Note: the PDK is modified. The flow below ran on IHP SG13G2 with a modified .lib file, in which the cells' delays, pin capacitances and power were randomly rescaled. The results are therefore not those of the original IHP SG13G2. The other PDK files (.lef, .gds, wire RC) are unchanged.

### src/rtl/mem_pkg.sv
// Shared definitions for the MEM stage: access-size encodings, FSM states
// and the alignment check used by both the FSM and the lane logic.
package mem_pkg;

   localparam logic [2:0] SEL_W  = 3'b000;
   localparam logic [2:0] SEL_HS = 3'b001;
   localparam logic [2:0] SEL_HU = 3'b010;
   localparam logic [2:0] SEL_BS = 3'b011;
   localparam logic [2:0] SEL_BU = 3'b100;

   typedef enum logic [1:0] {
      ST_IDLE = 2'd0,
      ST_BUSY = 2'd1,
      ST_DONE = 2'd2
   } mem_state_e;

   function automatic logic is_half(input logic [2:0] sel);
      return (sel == SEL_HS) || (sel == SEL_HU);
   endfunction

   function automatic logic is_byte(input logic [2:0] sel);
      return (sel == SEL_BS) || (sel == SEL_BU);
   endfunction

   // Codes 101-111 fall through to word, so they need word alignment.
   function automatic logic is_misaligned(input logic [2:0] sel,
                                          input logic [1:0] lo);
      if (is_byte(sel)) return 1'b0;
      if (is_half(sel)) return lo[0];
      return lo != 2'b00;
   endfunction

endpackage

### src/rtl/mem_lane_align.sv
// Combinational lane logic: store byte-enables / lane replication and
// load lane extraction with sign or zero extension.
module mem_lane_align
   import mem_pkg::*;
(
   input  logic [2:0]  st_sel_i,
   input  logic [1:0]  st_lo_i,
   input  logic [31:0] st_data_i,
   output logic [3:0]  st_be_o,
   output logic [31:0] st_data_o,
   input  logic [2:0]  ld_sel_i,
   input  logic [1:0]  ld_lo_i,
   input  logic [31:0] ld_data_i,
   output logic [31:0] ld_data_o
);

   logic [31:0] ld_sh;

   always_comb begin
      st_be_o   = 4'b1111;
      st_data_o = st_data_i;
      unique case (1'b1)
         is_byte(st_sel_i): begin
            st_be_o   = 4'b0001 << st_lo_i;
            st_data_o = {4{st_data_i[7:0]}};
         end
         is_half(st_sel_i): begin
            st_be_o   = 4'b0011 << st_lo_i;
            st_data_o = {2{st_data_i[15:0]}};
         end
         default: ;
      endcase
   end

   // Move the addressed lane down to bit 0 before extending.
   assign ld_sh = ld_data_i >> {ld_lo_i, 3'b000};

   always_comb begin
      ld_data_o = ld_data_i;
      unique case (ld_sel_i)
         SEL_HS:  ld_data_o = {{16{ld_sh[15]}}, ld_sh[15:0]};
         SEL_HU:  ld_data_o = {16'h0, ld_sh[15:0]};
         SEL_BS:  ld_data_o = {{24{ld_sh[7]}}, ld_sh[7:0]};
         SEL_BU:  ld_data_o = {24'h0, ld_sh[7:0]};
         default: ld_data_o = ld_data_i;
      endcase
   end

endmodule

### src/rtl/mem_access_stage.sv
// MEM stage: turns load/store fields into a req/ack data-memory transaction,
// aligns load data, flags misaligned accesses and stalls while outstanding.
module mem_access_stage
   import mem_pkg::*;
#(
   parameter int ADDR_W = 32,
   parameter int DATA_W = 32
) (
   input  logic              clk,
   input  logic              rset,
   input  logic              mem_read,
   input  logic              mem_write,
   input  logic [2:0]        sel,
   input  logic [ADDR_W-1:0] addr,
   input  logic [DATA_W-1:0] wdata,
   output logic              dm_req,
   output logic              dm_we,
   output logic [ADDR_W-1:0] dm_addr,
   output logic [3:0]        dm_be,
   output logic [DATA_W-1:0] dm_wdata,
   input  logic              dm_ack,
   input  logic [DATA_W-1:0] dm_rdata,
   output logic [DATA_W-1:0] value_Data,
   output logic              mem_busy,
   output logic              addr_err_load,
   output logic              addr_err_store
);

   mem_state_e        state_q, state_d;
   logic              req_q, req_d;
   logic              we_q, we_d;
   logic [ADDR_W-1:0] addr_q, addr_d;
   logic [3:0]        be_q, be_d;
   logic [DATA_W-1:0] wdata_q, wdata_d;
   logic [2:0]        sel_q, sel_d;
   logic [1:0]        lo_q, lo_d;
   logic [DATA_W-1:0] value_q, value_d;

   logic              mis;
   logic              access;
   logic [3:0]        be_n;
   logic [DATA_W-1:0] wd_n;
   logic [DATA_W-1:0] ld_n;

   assign mis    = is_misaligned(sel, addr[1:0]);
   assign access = (mem_read | mem_write) & ~mis;

   mem_lane_align u_align (
      .st_sel_i  (sel),
      .st_lo_i   (addr[1:0]),
      .st_data_i (wdata),
      .st_be_o   (be_n),
      .st_data_o (wd_n),
      .ld_sel_i  (sel_q),
      .ld_lo_i   (lo_q),
      .ld_data_i (dm_rdata),
      .ld_data_o (ld_n)
   );

   always_comb begin
      state_d = state_q;
      req_d   = req_q;
      we_d    = we_q;
      addr_d  = addr_q;
      be_d    = be_q;
      wdata_d = wdata_q;
      sel_d   = sel_q;
      lo_d    = lo_q;
      value_d = value_q;
      unique case (state_q)
         ST_IDLE: begin
            req_d = 1'b0;
            if (access) begin
               req_d   = 1'b1;
               we_d    = mem_write;
               addr_d  = {addr[ADDR_W-1:2], 2'b00};
               be_d    = be_n;
               wdata_d = wd_n;
               sel_d   = sel;
               lo_d    = addr[1:0];
               state_d = ST_BUSY;
            end
         end
         ST_BUSY: begin
            if (dm_ack) begin
               req_d   = 1'b0;
               state_d = ST_DONE;
               if (!we_q) value_d = ld_n;
            end
         end
         ST_DONE: state_d = ST_IDLE;
         default: state_d = ST_IDLE;
      endcase
   end

   always_ff @(posedge clk or posedge rset) begin
      if (rset) begin
         state_q <= ST_IDLE;
         req_q   <= 1'b0;
         we_q    <= 1'b0;
         addr_q  <= '0;
         be_q    <= 4'b0000;
         wdata_q <= '0;
         sel_q   <= SEL_W;
         lo_q    <= 2'b00;
         value_q <= '0;
      end else begin
         state_q <= state_d;
         req_q   <= req_d;
         we_q    <= we_d;
         addr_q  <= addr_d;
         be_q    <= be_d;
         wdata_q <= wdata_d;
         sel_q   <= sel_d;
         lo_q    <= lo_d;
         value_q <= value_d;
      end
   end

   assign dm_req     = req_q;
   assign dm_we      = we_q;
   assign dm_addr    = addr_q;
   assign dm_be      = be_q;
   assign dm_wdata   = wdata_q;
   assign value_Data = value_q;

   assign mem_busy       = ((state_q == ST_IDLE) & access) |
                           (state_q == ST_BUSY);
   assign addr_err_load  = mem_read & mis;
   assign addr_err_store = mem_write & mis;

endmodule

### config.mk
export PLATFORM = ihp-sg13g2
export DESIGN_NAME = mem_access_stage
export DESIGN_NICKNAME = d
export VERILOG_FILES = /design/src/rtl/mem_pkg.sv /design/src/rtl/mem_lane_align.sv /design/src/rtl/mem_access_stage.sv
export SDC_FILE = /design/constraint.sdc
export NUM_CORES = 1
export LEC_CHECK = 0
export ABC_AREA = 1
export BUFFER_PORTS_ARGS = -buffer_cell sg13g2_buf_2
export CAP_MARGIN = 5
export CORE_ASPECT_RATIO = 1.25
export CORE_MARGIN = 24
export CORE_UTILIZATION = 36
export DETAILED_ROUTE_END_ITERATION = 10
export LIB_FILES = /design/modified/sg13g2_stdcell_typ_1p20V_25C.lib
export MAX_ROUTING_LAYER = Metal4
export SLEW_MARGIN = 40
export SYNTH_ARGS = -nofsm -noshare
export SYNTH_HDL_FRONTEND = slang
export SYNTH_SLANG_ARGS = --single-unit
### constraint.sdc
create_clock -name clk -period 2.16 [get_ports clk]
set_input_delay 0.216 -clock clk [delete_from_list [all_inputs] [get_ports clk]]
set_output_delay 0.216 -clock clk [all_outputs]
set_load 0.02 [all_outputs]
### ihp-sg13g2_excerpts/config.mk
# From ihp-sg13g2/config.mk (excerpt)
# The design's config.mk overrides what is set with ?=.
export DONT_USE_CELLS += \
sg13g2_lgcp_1 \
sg13g2_sighold \
sg13g2_slgcp_1 \
sg13g2_dfrbp_2
export IO_PLACER_V ?= Metal2
export IO_PLACER_H ?= Metal3
export MIN_ROUTING_LAYER    ?= Metal2
export MAX_ROUTING_LAYER    ?= Metal5
### ihp-sg13g2_excerpts/tech.lef
# From ihp-sg13g2/lef/sg13g2_tech.lef (excerpt)
LAYER Metal1
  TYPE ROUTING ;
  DIRECTION HORIZONTAL ;
  PITCH 0.42 ;
  WIDTH 0.16 ;
END Metal1
LAYER Metal2
  TYPE ROUTING ;
  DIRECTION VERTICAL ;
  PITCH 0.48 ;
  WIDTH 0.20 ;
END Metal2
LAYER Metal3
  TYPE ROUTING ;
  DIRECTION HORIZONTAL ;
  PITCH 0.42 ;
  WIDTH 0.20 ;
END Metal3
LAYER Metal4
  TYPE ROUTING ;
  DIRECTION VERTICAL ;
  PITCH 0.48 ;
  WIDTH 0.20 ;
END Metal4
LAYER Metal5
  TYPE ROUTING ;
  DIRECTION HORIZONTAL ;
  PITCH 0.42 ;
  WIDTH 0.20 ;
END Metal5
# From ihp-sg13g2/lef/sg13g2_stdcell.lef (excerpt)
SITE CoreSite
  CLASS CORE ;
  SIZE 0.48 BY 3.78 ;
END CoreSite
### ihp-sg13g2_excerpts/setRC.tcl
# From ihp-sg13g2/setRC.tcl (excerpt)
# kohm/um and pF/um, for estimates until the routed wires are extracted.
set_layer_rc -layer Metal2 -resistance 2.53519E-03 -capacitance 1.69121E-04
set_layer_rc -layer Metal3 -resistance 1.54329E-03 -capacitance 1.82832E-04
set_layer_rc -layer Metal4 -resistance 6.31424E-04 -capacitance 1.66454E-04
set_layer_rc -layer Metal5 -resistance 6.84051E-04 -capacitance 8.57431E-05
set_wire_rc -signal -resistance 2.07259E-03 -capacitance 1.73072E-04
set_wire_rc -clock -resistance 2.48603E-03 -capacitance 1.44812E-04
### ihp-sg13g2_excerpts/modified/cells.lib
/* modified .lib (not the original values) */
/* An excerpt, not the whole library; the values are the modified ones that the flow read. Cells:
   for some kinds of gate, the type with the most total area after synthesis (run 1). Some cells of
   the worst setup path after synthesis (run 1) are included. Delay tables are given for some arcs
   of that path, cut to the rows and columns near its slews and loads. Where several tables fit an
   arc's edges, the slowest sets its delay; tables that set no delay on this path are left out.
   Further tables are examples, with their first few index points only. Other cells, attributes and
   tables are omitted. */
/* /design/modified/sg13g2_stdcell_typ_1p20V_25C.lib (modified) */
library (sg13g2_stdcell_typ_1p20V_25C) {
  delay_model : table_lookup;
  capacitive_load_unit (1,pf);
  leakage_power_unit : "1pW";
  time_unit : "1ns";
  voltage_unit : "1V";
  nom_voltage : 1.2;
  power_lut_template (POWER_7x7ds1) {
    variable_1 : input_transition_time;
    variable_2 : total_output_net_capacitance;
  }
  lu_table_template (TIMING_DELAY_7x7ds1) {
    variable_1 : input_net_transition;
    variable_2 : total_output_net_capacitance;
  }
  power_lut_template (passive_POWER_7x1ds1) {
    variable_1 : input_transition_time;
  }
  cell (sg13g2_a21oi_1) {
    area : 9.072;
    cell_leakage_power : 152.254;
    pin (Y) {
      direction : "output";
      function : "!((A1*A2)+B1)";
      internal_power () {
        related_pin : "B1";
        rise_power (POWER_7x7ds1) {
          index_1 ("0.0186, 0.0966");
          index_2 ("0.001, 0.0234");
          values ( \
            "0.0019843, 0.00238021", \
            "0.00193171, 0.00216001" \
          );
        }
      }
    }
    pin (A1) {
      direction : "input";
      capacitance : 0.0022303;
    }
    pin (A2) {
      direction : "input";
      capacitance : 0.00225662;
    }
    pin (B1) {
      direction : "input";
      capacitance : 0.00212993;
    }
  }
  cell (sg13g2_a21oi_2) {
    area : 14.5152;
    pin (Y) {
      direction : "output";
      function : "!((A1*A2)+B1)";
      timing () {
        related_pin : "B1";
        timing_sense : negative_unate;
        timing_type : combinational;
        when : "(A1 * !A2)";
        cell_rise (TIMING_DELAY_7x7ds1) {
          index_1 ("0.0186, 0.0966");
          index_2 ("0.001, 0.0468");
          values ( \
            "0.0474351, 0.209094", \
            "0.0779441, 0.250672" \
          );
        }
      }
    }
    pin (A1) {
      direction : "input";
      capacitance : 0.00430165;
    }
    pin (A2) {
      direction : "input";
      capacitance : 0.00449941;
    }
    pin (B1) {
      direction : "input";
      capacitance : 0.00417368;
    }
  }
  cell (sg13g2_and2_1) {
    area : 9.072;
    cell_leakage_power : 272.468;
    pin (X) {
      direction : "output";
      function : "(A*B)";
      timing () {
        related_pin : "A";
        timing_sense : positive_unate;
        timing_type : combinational;
        cell_rise (TIMING_DELAY_7x7ds1) {
          index_1 ("0.0186, 0.0966, 0.174");
          index_2 ("0.001, 0.0234");
          values ( \
            "0.0543639, 0.110767", \
            "0.0807595, 0.137961", \
            "0.098081, 0.15596" \
          );
        }
      }
    }
    pin (A) {
      direction : "input";
      capacitance : 0.00193235;
    }
    pin (B) {
      direction : "input";
      capacitance : 0.00192745;
    }
  }
  cell (sg13g2_buf_2) {
    area : 9.072;
    pin (X) {
      direction : "output";
      function : "A";
      timing () {
        related_pin : "A";
        timing_sense : positive_unate;
        timing_type : combinational;
        cell_rise (TIMING_DELAY_7x7ds1) {
          index_1 ("0.0186, 0.0966, 0.174");
          index_2 ("0.001, 0.0468");
          values ( \
            "0.0465367, 0.104748", \
            "0.077612, 0.13672", \
            "0.0977184, 0.158056" \
          );
        }
      }
    }
    pin (A) {
      direction : "input";
      capacitance : 0.0017549;
    }
  }
  cell (sg13g2_buf_8) {
    area : 23.5872;
    cell_leakage_power : 1087.52;
    pin (X) {
      direction : "output";
      function : "A";
      timing () {
        related_pin : "A";
        timing_sense : positive_unate;
        timing_type : combinational;
        cell_rise (TIMING_DELAY_7x7ds1) {
          index_1 ("0.0186, 0.0966, 0.174");
          index_2 ("0.001, 0.1872");
          values ( \
            "0.0463724, 0.10683", \
            "0.0777532, 0.139187", \
            "0.0981691, 0.161232" \
          );
        }
      }
    }
    pin (A) {
      direction : "input";
      capacitance : 0.00573907;
    }
  }
  cell (sg13g2_dfrbpq_1) {
    area : 48.9888;
    cell_leakage_power : 551.357;
    pin (Q) {
      direction : "output";
      function : "IQ";
      timing () {
        related_pin : "CLK";
        timing_sense : non_unate;
        timing_type : rising_edge;
        cell_rise (TIMING_DELAY_7x7ds1) {
          index_1 ("0.0186, 0.0966, 0.174");
          index_2 ("0.001, 0.0234");
          values ( \
            "0.167254, 0.237065", \
            "0.207455, 0.277881", \
            "0.234921, 0.305218" \
          );
        }
      }
    }
    pin (CLK) {
      direction : "input";
      capacitance : 0.00265889;
      internal_power () {
        rise_power (passive_POWER_7x1ds1) {
          index_1 ("0.0186, 0.0966, 0.174");
          values ( \
            "0.00872697, 0.0084218, 0.00844265" \
          );
        }
      }
    }
    pin (D) {
      direction : "input";
      capacitance : 0.00136284;
    }
    pin (RESET_B) {
      direction : "input";
      capacitance : 0.00488319;
    }
    ff (IQ,IQN) {
      clear : "RESET_B'";
      clocked_on : "CLK";
      next_state : "D";
    }
  }
  cell (sg13g2_inv_1) {
    area : 5.4432;
    cell_leakage_power : 113.406;
    pin (Y) {
      direction : "output";
      function : "!(A)";
      timing () {
        related_pin : "A";
        timing_sense : negative_unate;
        timing_type : combinational;
        cell_rise (TIMING_DELAY_7x7ds1) {
          index_1 ("0.0186, 0.0966, 0.174");
          index_2 ("0.001, 0.0234");
          values ( \
            "0.0170687, 0.0704644", \
            "0.0330617, 0.105725", \
            "0.0410512, 0.133655" \
          );
        }
      }
    }
    pin (A) {
      direction : "input";
      capacitance : 0.00209324;
    }
  }
  cell (sg13g2_nand2_1) {
    area : 7.2576;
    cell_leakage_power : 191.74;
    pin (Y) {
      direction : "output";
      function : "!(A*B)";
      timing () {
        related_pin : "A";
        timing_sense : negative_unate;
        timing_type : combinational;
        cell_fall (TIMING_DELAY_7x7ds1) {
          index_1 ("0.0186, 0.0966, 0.174");
          index_2 ("0.001, 0.0234");
          values ( \
            "0.0340687, 0.14028", \
            "0.0598123, 0.187127", \
            "0.0743232, 0.227354" \
          );
        }
      }
      internal_power () {
        related_pin : "B";
        rise_power (POWER_7x7ds1) {
          index_1 ("0.0186, 0.0966, 0.174");
          index_2 ("0.001, 0.0234, 0.039");
          values ( \
            "0.00203324, 0.00218702, 0.0021613", \
            "0.00187423, 0.00204513, 0.00205055", \
            "0.00199549, 0.00198085, 0.00201953" \
          );
        }
      }
    }
    pin (A) {
      direction : "input";
      capacitance : 0.00256848;
    }
    pin (B) {
      direction : "input";
      capacitance : 0.00265053;
    }
  }
  cell (sg13g2_nand2_2) {
    area : 10.8864;
    pin (Y) {
      direction : "output";
      function : "!(A*B)";
      timing () {
        related_pin : "A";
        timing_sense : negative_unate;
        timing_type : combinational;
        cell_rise (TIMING_DELAY_7x7ds1) {
          index_1 ("0.0186, 0.0966, 0.174");
          index_2 ("0.001, 0.0468");
          values ( \
            "0.0231026, 0.0979632", \
            "0.0440382, 0.146168", \
            "0.0541539, 0.184148" \
          );
        }
      }
    }
    pin (A) {
      direction : "input";
      capacitance : 0.00497654;
    }
    pin (B) {
      direction : "input";
      capacitance : 0.00508469;
    }
  }
  cell (sg13g2_nand2b_1) {
    area : 9.072;
    pin (Y) {
      direction : "output";
      function : "!(!A_N*B)";
      timing () {
        related_pin : "A_N";
        timing_sense : positive_unate;
        timing_type : combinational;
        cell_rise (TIMING_DELAY_7x7ds1) {
          index_1 ("0.0966, 0.174, 0.3294");
          index_2 ("0.001, 0.0234, 0.039");
          values ( \
            "0.0965484, 0.171178, 0.220568", \
            "0.120317, 0.195629, 0.244941", \
            "0.153808, 0.231651, 0.280864" \
          );
        }
      }
    }
    pin (A_N) {
      direction : "input";
      capacitance : 0.00199554;
    }
    pin (B) {
      direction : "input";
      capacitance : 0.00269258;
    }
  }
  cell (sg13g2_nand3_1) {
    area : 9.072;
    pin (Y) {
      direction : "output";
      function : "!(A*B*C)";
      timing () {
        related_pin : "A";
        timing_sense : negative_unate;
        timing_type : combinational;
        cell_fall (TIMING_DELAY_7x7ds1) {
          index_1 ("0.0186, 0.0966, 0.174");
          index_2 ("0.001, 0.0234");
          values ( \
            "0.0496404, 0.203675", \
            "0.0784453, 0.245302", \
            "0.0967655, 0.285132" \
          );
        }
      }
    }
    pin (A) {
      direction : "input";
      capacitance : 0.002563;
    }
    pin (B) {
      direction : "input";
      capacitance : 0.00267845;
    }
    pin (C) {
      direction : "input";
      capacitance : 0.00265146;
    }
  }
  cell (sg13g2_nor2b_1) {
    area : 9.072;
    cell_leakage_power : 143.284;
    pin (Y) {
      direction : "output";
      function : "!(A+!B_N)";
      timing () {
        related_pin : "A";
        timing_sense : negative_unate;
        timing_type : combinational;
        cell_rise (TIMING_DELAY_7x7ds1) {
          index_1 ("0.0186, 0.0966, 0.174");
          index_2 ("0.001, 0.0234, 0.039");
          values ( \
            "0.0441525, 0.21011, 0.32282", \
            "0.0728176, 0.2542, 0.367054", \
            "0.0882704, 0.296003, 0.410636" \
          );
        }
      }
    }
    pin (A) {
      direction : "input";
      capacitance : 0.00219261;
    }
    pin (B_N) {
      direction : "input";
      capacitance : 0.00169945;
    }
  }
  cell (sg13g2_o21ai_1) {
    area : 9.072;
    cell_leakage_power : 221.62;
    pin (Y) {
      direction : "output";
      function : "!((A1+A2)*B1)";
      timing () {
        related_pin : "A1";
        timing_sense : negative_unate;
        timing_type : combinational;
        cell_rise (TIMING_DELAY_7x7ds1) {
          index_1 ("0.0186, 0.0966, 0.174");
          index_2 ("0.001, 0.0234, 0.039");
          values ( \
            "0.0915729, 0.306369, 0.453448", \
            "0.130627, 0.350764, 0.498231", \
            "0.156021, 0.388758, 0.536765" \
          );
        }
      }
    }
    pin (A1) {
      direction : "input";
      capacitance : 0.0034727;
    }
    pin (A2) {
      direction : "input";
      capacitance : 0.00344082;
    }
    pin (B1) {
      direction : "input";
      capacitance : 0.00330592;
    }
  }
  cell (sg13g2_or2_1) {
    area : 9.072;
    cell_leakage_power : 172.343;
    pin (X) {
      direction : "output";
      function : "(A+B)";
      timing () {
        related_pin : "A";
        timing_sense : positive_unate;
        timing_type : combinational;
        cell_rise (TIMING_DELAY_7x7ds1) {
          index_1 ("0.0186, 0.0966, 0.174");
          index_2 ("0.001, 0.0234");
          values ( \
            "0.072713, 0.15782", \
            "0.120654, 0.206436", \
            "0.151571, 0.238475" \
          );
        }
      }
    }
    pin (A) {
      direction : "input";
      capacitance : 0.00219719;
    }
    pin (B) {
      direction : "input";
      capacitance : 0.00204444;
    }
  }
  cell (sg13g2_tielo) {
    area : 7.2576;
    cell_leakage_power : 69.9961;
    pin (L_LO) {
      direction : "output";
      function : "0";
    }
  }
}
# results with the modified .lib
Word level (Yosys, flattened, before mapping)
Cells that the tools add are included.
Widths: inputs -> output; s select.
- word-level logic and storage cells: 56
- register bits after elaboration: 107
- output and inout port bits: 105
- bitwise logic cells: 8
- shift-type cells: 3
- eq/ne operators: 11
- muxes and demuxes: 16
- reduce and logical (&&, ||, !) cells: 9
- operator list (kind ; count):
    $pmux 32 s4 ; 1
    $pmux 32 s2 ; 1
    $shr 32x5->16 ; 1
    $eq 3x2->1 const B ; 4
    $mux 1 ; 9
    $pmux 4 s2 ; 1
    $eq 3x1->1 const B ; 2
    $eq 3x3->1 const B ; 2
    $reduce_and 2->1 ; 3
    $and 1x1->1 ; 4
    $mux 2 ; 2
    $ne 2x2->1 const B ; 2
    $pmux 2 s2 ; 1
    $reduce_bool 2->1 ; 2
    $shl 1x2->4 const A ; 1
    $shl 2x2->4 const A ; 1
    $reduce_and 3->1 ; 1
    $eq 2x1->1 const B ; 1
    $logic_not 2->1 ; 1
    $logic_or 1x1->1 ; 2
    $not 1->1 ; 2
    $or 1x1->1 ; 2
    $pmux 1 s2 ; 1

Depth between registers and ports, before layout
Gate-level depths: netlist (run 1).
- depth after elaboration: 10
- gate-level depth with buffers: 11
- mapped depth without buffers: 9

Hierarchy
Synthesis (run 1) repeated with hierarchy kept, for this count alone.
- cells, all modules: 703
- area, all modules: 10550.7 µm²
- by module, submodules not included (module ; cells an instance ; instances ; area an instance (µm²)):
    mem_access_stage ; 417 ; 1 ; 8224.7
    mem_lane_align ; 286 ; 1 ; 2326.0

Worst setup path before layout (run 1)
OpenSTA, ideal clock, no wires.
- path kind: input to output
- from: in sel[2]
- to: out mem_busy
- path buffers: 3
- arrival: 1000 ps
- slack: 944 ps
- stages on the path: 8
- data required time: 1944 ps
- path through: buf_2 a21oi_2 nand2b_1 buf_8 nand3_1 nand2_2 buf_2 nand2_1
- word-level cells in the longest chain between the ends: 10
- ends and longest elaborated chain (item ; line ; text):
    from (decl) ; mem_access_stage.sv:13 ; input logic [2:0] sel,
    $eq 3x1->1 or $eq 3x2->1 (tied branches) ; mem_pkg.sv:18 ; return (sel == SEL_HS) || (sel == SEL_HU);
    $logic_or 1x1->1 ; mem_pkg.sv:18 ;
    $mux 1 (2 in series) ; mem_pkg.sv:29 ; if (is_half(sel)) return lo[0];
    $mux 1 ; mem_pkg.sv:30 ; return lo != 2'b00;
    $mux 1 (*) ; mem_pkg.sv:29 ;
    $not 1->1 (*) ; mem_access_stage.sv:46 ; assign access = (mem_read | mem_write) & ~mis;
    $and 1x1->1 (*) ; mem_access_stage.sv:46 ;
    $and 1x1->1 (*) ; mem_access_stage.sv:127 ; assign mem_busy = ((state_q == ST_IDLE) & access) |
    $or 1x1->1 (*) ; mem_access_stage.sv:127 ;
    to (decl) ; mem_access_stage.sv:24 ; output logic mem_busy,
Mark *: on every way between the ends. The rest lies on a longest branch, timed or not. The select of a mux whose other input is x is not followed.

Worst setup path in the final report (run 1)
- from: in sel[0]
- to: reg addr_q[20] (netlist: dm_addr[20])
- word-level cells in the longest chain between the ends: 9
- ends and longest elaborated chain (item ; line ; text):
    $eq 3x1->1 or $eq 3x2->1 (tied branches) ; mem_pkg.sv:18 ;
    $logic_or 1x1->1 ; mem_pkg.sv:18 ;
    $mux 1 (2 in series) ; mem_pkg.sv:29 ;
    $mux 1 ; mem_pkg.sv:30 ;
    $mux 1 (*) ; mem_pkg.sv:29 ;
    $not 1->1 (*) ; mem_access_stage.sv:46 ;
    $and 1x1->1 (*) ; mem_access_stage.sv:46 ;
    $reduce_and 2->1 (no source line) (*) ; - ;
    to (signal assigned) ; mem_access_stage.sv:111 ; addr_q <= addr_d;
    to (decl) ; mem_access_stage.sv:32 ; logic [ADDR_W-1:0] addr_q, addr_d;
Marks and branches as above.
A chain may end at the register's enable or synchronous reset.

Use of the excerpt's cells after synthesis (run 1)
- cells by type (cell ; count ; area of all instances (µm²)):
    dfrbpq_1 ; 107 ; 5241.8
    nand2_1 ; 343 ; 2489.4
    a21oi_1 ; 47 ; 426.4
    nand3_1 ; 31 ; 281.2
    buf_8 ; 7 ; 165.1
    nand2b_1 ; 18 ; 163.3
    nor2b_1 ; 18 ; 163.3
    inv_1 ; 29 ; 157.9
    buf_2 ; 9 ; 81.6
    and2_1 ; 5 ; 45.4
    a21oi_2 ; 2 ; 29.0
    nand2_2 ; 2 ; 21.8
    o21ai_1 ; 2 ; 18.1
    or2_1 ; 1 ; 9.1
    tielo ; 1 ; 7.3
    other types (9) ; 73 ; 665.2
    all cells ; 695 ; 9965.9

Slew, load and delay along the worst setup path after synthesis (run 1)
OpenSTA, ideal clock, no wires.
- path kind: input to output
- arrival at the input port: 0.2160 ns
- arc by arc (cell ; timing arc ; edge in and out ; input transition (ns) ; load capacitance (pF) ; arc delay (ns)):
    buf_2 ; A -> X ; fall -> fall ; 0.0000 ; 0.0136 ; 0.0575
    a21oi_2 ; B1 -> Y ; fall -> rise ; 0.0278 ; 0.0165 ; 0.1063
    nand2b_1 ; A_N -> Y ; rise -> rise ; 0.1117 ; 0.0058 ; 0.1173
    buf_8 ; A -> X ; rise -> rise ; 0.0478 ; 0.0186 ; 0.0639
    nand3_1 ; A -> Y ; rise -> fall ; 0.0201 ; 0.0092 ; 0.1065
    nand2_2 ; A -> Y ; fall -> rise ; 0.1134 ; 0.0177 ; 0.0858
    buf_2 ; A -> X ; rise -> rise ; 0.0702 ; 0.0276 ; 0.1013
    nand2_1 ; A -> Y ; rise -> fall ; 0.0564 ; 0.0200 ; 0.1453
- arrival: 0.9998 ns
- data required time: 1.9440 ns
- slack: 0.9442 ns

# results with the modified .lib
==> results of run 1 <==
[placed cells by master, fill, tap and decap left out, drive strengths merged, types with 2 or more instances in the layout]
master	count
a21oi	49
a22oi	17
and2	5
buf	297
dfrbpq	107
inv	31
nand2	345
nand2b	18
nand3	31
nor2	23
nor2b	18
nor3	3
o21ai	2
tielo	2
[layout make-up]
class,instances,area (µm²)
Clock buffer,22,822
Fill cell,1674,14300
Inverter,31,176
Multi-Input combinational cell,513,4040
Sequential cell,107,5240
Tie cell,2,14.5
Timing Repair Buffer,275,2370
[routing by layer]
metal   vias to the layer above  GRT usage  part of all wire
Metal5                        -          -                 0
Metal3                       60      0.125              0.47
Metal2                     2317      0.178              0.51
Metal4                        0    0.00115             0.015
Metal1                     2751          -                 -
[registers in the layout, summed over array words and instances, names as in the netlist]
name	cells
dm_be	4
state_q	2
value_Data	32
dm_req	1
dm_we	1
lo_q	2
sel_q	3
dm_addr	30
dm_wdata	32
[stage by stage]
stage | cell area, µm² | instances | total power [mW]
floorplan | 9970 | 696 | 5.25
global placement | 11800 | 928 | 6.58
detailed placement | 11800 | 928 | 6.60
CTS | 12700 | 950 | 8.74
global route | 12700 | 950 | 9.14
finish | 12700 | 950 | 8.66
[worst reg2reg max path: cells and delay by family (launching register included)]
family | cells | stage delay [ps]
buf+inv | 4 | 520
simple gates | 2 | 360
flops | 1 | 200
compound gates | 2 | 190
[power breakdown]
part	internal (mW)	switching, mW	total (mW)
Sequential	3.17	0.305	3.48
Clock	1.60	0.508	2.10
Combinational	1.31	1.77	3.08
Total	6.08	2.58	8.66
[path summary, 6_finish.rpt]
kind,cells after the start,start,end,slack (ps)
min,3,addr[20],dm_addr[20],170
max,13,sel[0],dm_addr[20],570
min reg2reg,2,value_Data[27],value_Data[27],310
min in group asynchronous,2,rset,value_Data[3],320
max reg2reg,8,state_q[0],value_Data[22],760
max in group asynchronous,6,rset,dm_wdata[27],1230
[cell usage after synthesis]
cell,number
nand2_1,343
dfrbpq_1,107
a21oi_1,47
nand3_1,31
inv_1,29
nor2_1,22
buf_1,19
nand2b_1,18
nor2b_1,18
a22oi_1,17
buf_2,9
buf_4,8
buf_8,7
and2_1,5
nor3_1,3
a21oi_2,2
nand2_2,2
o21ai_1,2
inv_2,1
inv_4,1
nand4_1,1
nor2_2,1
or2_1,1
tielo,1
[cell families after synthesis]
kind of cell,after synthesis,synth area share
AO/OA/AOI/OAI,68,0.0660
flip-flops,107,0.526
buffers and inverters,74,0.0679
other,1,0.000728
AND/OR/NAND/NOR,445,0.339
==> out/results.tsv, run 1 <==
metric	value	unit
synthToLayoutAreaGrowth	27.1	%
cts_resized	0	
root_buffer	buf_8	
yosysTopAreaCellShare	0.526	
skew	11.1	ps
hp-class	input pin to flop	
wl_metal2	13.3	mm
cp-start-kind	input pin	
yosys.area.top_type	dfrbpq_1	
hpwl	21.8	mm
path_max_fanout	8	
tns	0	ps
outcome	finished with violations	
endpoint_kind	flop	
wl_metal4	396	µm
clk_pin_slew	20	ps
synthesis.area	9970	µm²
critPathTopFamily	simple AND/OR/NAND/NOR gates	
tightest_slew	400	ps
grt_use_total	0.103	
vias_per_cell	5.40	
cts_buffers	17	
grt_antenna_before_repair	0	
diodes	0	
layout.nets	1051	
path_buf_inv	6	
first_global_vias	5365	
hold_slack	175	ps
layout-drive-gt1-share	0.249	
overflow	0	
period_minus_slack	1590	ps
finalMaxSlewViolations	0	
core_area	27000	µm²
cpPeakStageDelay	200	ps
setup-violations-final	0	
synth_area_per_cell	14.3	µm²
clock.fmax	630	MHz
via_count	5128	
synth-seq-area-share	0.526	
power_leakage	1230	nW
die-height	234	µm
start_util	0.369	
grt_pass1_wl	38.2	mm
fanout_violations	1	
vdd_drop_max	29800	µV
maxCapViolCount	0	
antenna_left	0	
wl_metal3	12.4	mm
synth_cells	695	
synth_area_leaders	dfrbpq_1 53%, nand2_1 25%, a21oi_1 4.3%	
yosysWarnings	1	
slowest_stage	nand3_1	
dp_slack	370	ps
fin_crit_sh	0.735	
clockBufferDepth	2	
ys_ff_latch	107	
cts_tree	built	
grt_max_degree	17	
critical_path_class	input pin to flop	
gp_congestion	0.732	
cts-hold-fix-buffers	0	
fin_util	0.469	
insertion_delay	200	ps
cp_common_cell	buf_1	
ctsHtreeMaxLevel	4	
path_cells	buf_2 > or2_1 > nand2_1 > nand2b_1 > nand3_1 > nand2_2 > buf_1 > buf_1 > buf_1 > buf_1 > buf_1 > nand2_1 > nand2_1	
relSlewSlack	0.840	
rsz0062_at_grt	no	
detail_route.iter0.violations	253	
pin_count	209	
cts_sinks	107	
fp.dieW	197	µm
drc	0	
wl_per_cell	27.4	µm
violations	fanout limit	
worstPathArrival	1670	ps
routed_wl	26.0	mm
first_pass_iters	4	
postCtsSetupRepairBufs	0	
setup_slack	573	ps
required	2240	ps
rows	48	
dieArea	46100	µm²
ys_types	24	
finalHoldViolCount	0	
tap_cells	0	
power_density	684	nW/µm²
numPortBuffers	206	
Power figures use the tool's default switching activity.
==> run 2, diff against run 1 <==
==> constraint.sdc (replaced) <==
create_clock -name clk -period 1.3 [get_ports clk]
set_input_delay 0.13 -clock clk [delete_from_list [all_inputs] [get_ports clk]]
set_output_delay 0.13 -clock clk [all_outputs]
set_load 0.02 [all_outputs]
# results with the modified .lib
==> out/results.tsv, run 2 (synthesis gave the netlist of run 1 again) <==
metric	value	unit
outcome	finished with violations	
violations	fanout limit	
worstPathArrival	1230	ps
via_count	5134	
power	14.5	mW
fanout_violations	1	
relSlewSlack	0.920	
critical_path_class	flop to flop	
power_leakage	1220	nW
layout-drive-gt1-share	0.256	
drc	0	
required	1360	ps
rows	48	
finalMaxSlewViolations	0	
dieArea	46100	µm²
gp_congestion	0.745	
hpwl	21.9	mm
cp-start-kind	flop	
ctsHtreeMaxLevel	4	
wl_per_cell	27.2	µm
maxCapViolCount	0	
hp-class	input pin to flop	
cts_buffers	17	
final_cells	967	
grt_pass1_wl	38.8	mm
first_global_vias	5494	
power_density	1130	nW/µm²
fp.dieW	197	µm
overflow	0	
cts_tree	built	
root_buffer	buf_8	
numPortBuffers	206	
vias_per_cell	5.31	
diodes	0	
post-place-cells	945	
cts_sinks	107	
path_max_fanout	8	
grt_antenna_before_repair	0	
tightest_slew	199	ps
layout.nets	1068	
start_util	0.369	
tap_cells	0	
postCtsSetupRepairBufs	0	
vdd_drop_max	36200	µV
clockBufferDepth	2	
fin_util	0.475	
antenna_left	0	
first_pass_iters	4	
pin_count	209	
layout_commonest_cell	nand2_1	
endpoint_kind	flop	
die-height	234	µm
skew	3.92	ps
routed_wl	26.3	mm
grt_max_degree	17	
fin_crit_sh	0.898	
clk_pin_slew	20	ps
core_area	27000	µm²
detail_route.iter0.violations	255	
insertion_delay	200	ps
synthToLayoutAreaGrowth	28.6	%
hold_slack	88.5	ps
finalHoldViolCount	0	
layout_common_cells	343 x nand2_1, 217 x buf_2, 107 x dfrbpq_1	
grt_use_total	0.105	
clock.fmax	856	MHz
period_minus_slack	1170	ps
setup-violations-final	0	
run 2: final cells by class:
cell class,count,area (µm²)
fillers,1665,14200
flip-flops and latches,107,5240
multi-input cells,513,4050
repair buffers,292,2510
clock buffers,22,822
inverters,31,178
tie cells,2,14.5
run 2: path summary, 6_finish.rpt:
path	slack, ps	to	startpoint	depth (start not counted)
worst max-delay path	130	value_Data[16]	lo_q[0]	8
worst min-delay path	90	dm_addr[7]	addr[7]	3
worst max register to register	130	value_Data[16]	lo_q[0]	8
worst min register to register	300	value_Data[7]	value_Data[7]	2
max in group asynchronous	750	value_Data[24]	rset	4
min in group asynchronous	280	dm_wdata[15]	rset	3
run 2: repair_timing:
action / 4_1_cts / 5_1_grt
setup endpoints to repair: 0 / 10
hold buffers: 0 / 0
gates resized for setup: 0 / 3
run 2: worst max-delay path: stages (launching register included):
cell and delay [ps]:
dfrbpq_1 270, nor2_1 70, nor2_1 80, nand2_1 70, nand2_1 90, nand2_1 90
and2_1 140, buf_1 110, a22oi_1 100
run 2: per-stage QoR:
step,TNS [ps],instance area (µm²),worst slack [ps]
floorplan,0,9980,197
global placement,0,12000,114
detailed placement,-218,12000,-38.3
CTS,0,12800,81.1
global route,-4.01,12800,-3.39
finish,0,12800,132
run 2: power by group:
group / internal [mW] / switching, mW / total (mW)
sequential: 5.27 / 0.476 / 5.75
combinational: 2.26 / 2.95 / 5.21
clock: 2.65 / 0.839 / 3.49
total: 10.2 / 4.27 / 14.5
run 2: routing by layer:
| layer | up-vias | track usage | wire length [µm] |
|---|---|---|---|
| Metal1 | 2796 | - | - |
| Metal2 | 2291 | 0.188 | 14000 |
| Metal3 | 47 | 0.123 | 12000 |
| Metal4 | 0 | 0.000577 | 336 |
| Metal5 | - | - | 0 |
==> run 3, diff against run 2 <==
--- a/config.mk
+++ b/config.mk
@@ -10,10 +10,11 @@
 export CAP_MARGIN = 5
 export CORE_ASPECT_RATIO = 1.25
 export CORE_MARGIN = 24
-export CORE_UTILIZATION = 36
+export CORE_UTILIZATION = 50
 export DETAILED_ROUTE_END_ITERATION = 10
 export LIB_FILES = /design/modified/sg13g2_stdcell_typ_1p20V_25C.lib
 export MAX_ROUTING_LAYER = Metal4
+export PLACE_DENSITY = 0.8
 export SLEW_MARGIN = 40
 export SYNTH_ARGS = -nofsm -noshare
 export SYNTH_HDL_FRONTEND = slang
==> constraint.sdc (replaced) <==
create_clock -name clk -period 1.2 [get_ports clk]
set_input_delay 0.12 -clock clk [delete_from_list [all_inputs] [get_ports clk]]
set_output_delay 0.12 -clock clk [all_outputs]
set_load 0.02 [all_outputs]
# results with the modified .lib
==> out/results.tsv, run 3 (synthesis gave the netlist of run 1 again) <==
metric	value	unit
root_buffer	buf_8	
die-height	206	µm
relSlewSlack	0.909	
violations	fanout limit	
fin_util	0.659	
post-place-cells	949	
grt_max_degree	17	
power.internal	11.1	mW
numPortBuffers	206	
pin_count	209	
path_max_fanout	8	
critical_path_class	flop to output port	
reg2regPathDepth	8	
tap_cells	0	
clkPwrFrac	0.238	
outcome	finished with violations	
vias_per_cell	5.42	
tns	0	ps
layout_commonest_cell	nand2_1	
critPathTopFamily	simple AND/OR/NAND/NOR gates	
fin_crit_sh	0.894	
dp_slack	-12.1	ps
multi_input_area	4060	µm²
fp.dieW	174	µm
cts_buffers	17	
power_frac_comb	0.366	
start_util	0.509	
cts_tree	built	
power_density	1220	nW/µm²
fill_cells	1005	
cpPeakStageDelay	200	ps
layout.nets	1075	
antenna_left	0	
layout-drive-gt1-share	0.268	
first_pass_iters	4	
power	15.7	mW
gp_congestion	0.724	
hold_start	addr[5]	
slowest_stage	nor3_1	
via_count	5276	
finalMaxSlewViolations	0	
skew	5.45	ps
core_area	19600	µm²
dpl_cell_area	12000	µm²
seq_area	5240	µm²
hpwl	20.8	mm
clk_pin_slew	20	ps
fanout_violations	1	
cp-start-kind	flop	
required	1080	ps
first_global_vias	5296	
period_minus_slack	1070	ps
detail_route.iter0.violations	318	
vdd_drop_max	52700	µV
wl_per_cell	25.8	µm
ctsHtreeMaxLevel	4	
ff2ff_setup_slack	130	ps
grt_pass1_wl	37.3	mm
synthToLayoutAreaGrowth	29.4	%
finalHoldViolCount	0	
cts_sinks	107	
routed_wl	25.2	mm
tightest_slew	229	ps
diodes	0	
dieArea	35900	µm²
hold_end	dm_addr[5]	
hold_slack	82.2	ps
clock.fmax	933	MHz
p_seq_frac	0.397	
hold_path_depth	3	
grt_use_total	0.129	
hp-class	input pin to flop	
final_cells	974	
p_switching	4.62	mW
post-route-cell-area	12900	µm²
insertion_delay	200	ps
drc	0	
reg2reg_from	state_q[0]	
overflow	0	
path_cells	nor3_1 > nand2_2 > buf_2 > nand2_1 > buf_2	
cp_common_cell	buf_2	
grt_antenna_before_repair	0	
worstPathArrival	950	ps
endpoint_kind	output port	
clockBufferDepth	2	
path_buf_inv	2	
power_leakage	671	nW
layout_common_cells	340 x nand2_1, 224 x buf_2, 106 x dfrbpq_1	
setup-violations-final	0	
rsz0062_at_grt	no	
setup_slack	128	ps
r2r_end	value_Data[4]	
switching_share	0.294	
rows	41	
maxCapViolCount	0	
cts-hold-fix-buffers	0	
run 3: cell count changes in the layout (fill, tap and decap cells not counted), sizes merged:
cell and change:
buf +7
run 3: power groups by stage:
| stage | Combinational (mW) | Clock (mW) | Sequential, mW |
|---|---|---|---|
| finish | 5.76 | 3.75 | 6.25 |
| global route | 6.34 | 3.90 | 6.39 |
| CTS | 5.72 | 3.80 | 6.26 |
| detailed placement | 5.69 | 0 | 6.25 |
| global placement | 5.60 | 0 | 6.24 |
| floorplan | 2.34 | 0 | 7.10 |
run 3: timing repair:
action	in CTS	in global routing
setup buffers	0	3
resized for setup	0	10
endpoints found under the setup margin	0	33
run 3: worst max path at each step:
| stage | startpoint | endpoint | slack, ps | cells after the start |
|---|---|---|---|---|
| 5_1_grt | sel_q[1] | value_Data[8] | 10 | 10 |
| 3_3_place_gp | sel[1] | dm_wdata[26] | 40 | 10 |
| 6_report | state_q[0] | mem_busy | 130 | 5 |
| 2_1_floorplan | rset | dm_addr[10] | 110 | 1 |
| 3_5_place_dp | sel[1] | dm_addr[28] | -10 | 11 |
| 4_1_cts | state_q[0] | value_Data[4] | 30 | 8 |
run 3: cell type report:
type / instances / share of cell area
inverter: 31 / 0.0139
tie: 2 / 0.00113
sequential: 107 / 0.407
clock buffer: 22 / 0.0637
multi-input combinational: 513 / 0.315
timing repair buffer: 299 / 0.200
run 3: routing by layer:
layer,vias to the layer above,wire length [µm],global-route usage,share of wire
Metal2,2367,13400,0.238,0.53
Metal5,-,0,-,0
Metal1,2811,-,-,-
Metal4,0,626,0,0.025
Metal3,98,11100,0.144,0.44
run 3: tightest hold or removal path, stage by stage:
cell and delay [ps]:
buf_2 50, nand2_1 40, nand2_1 40
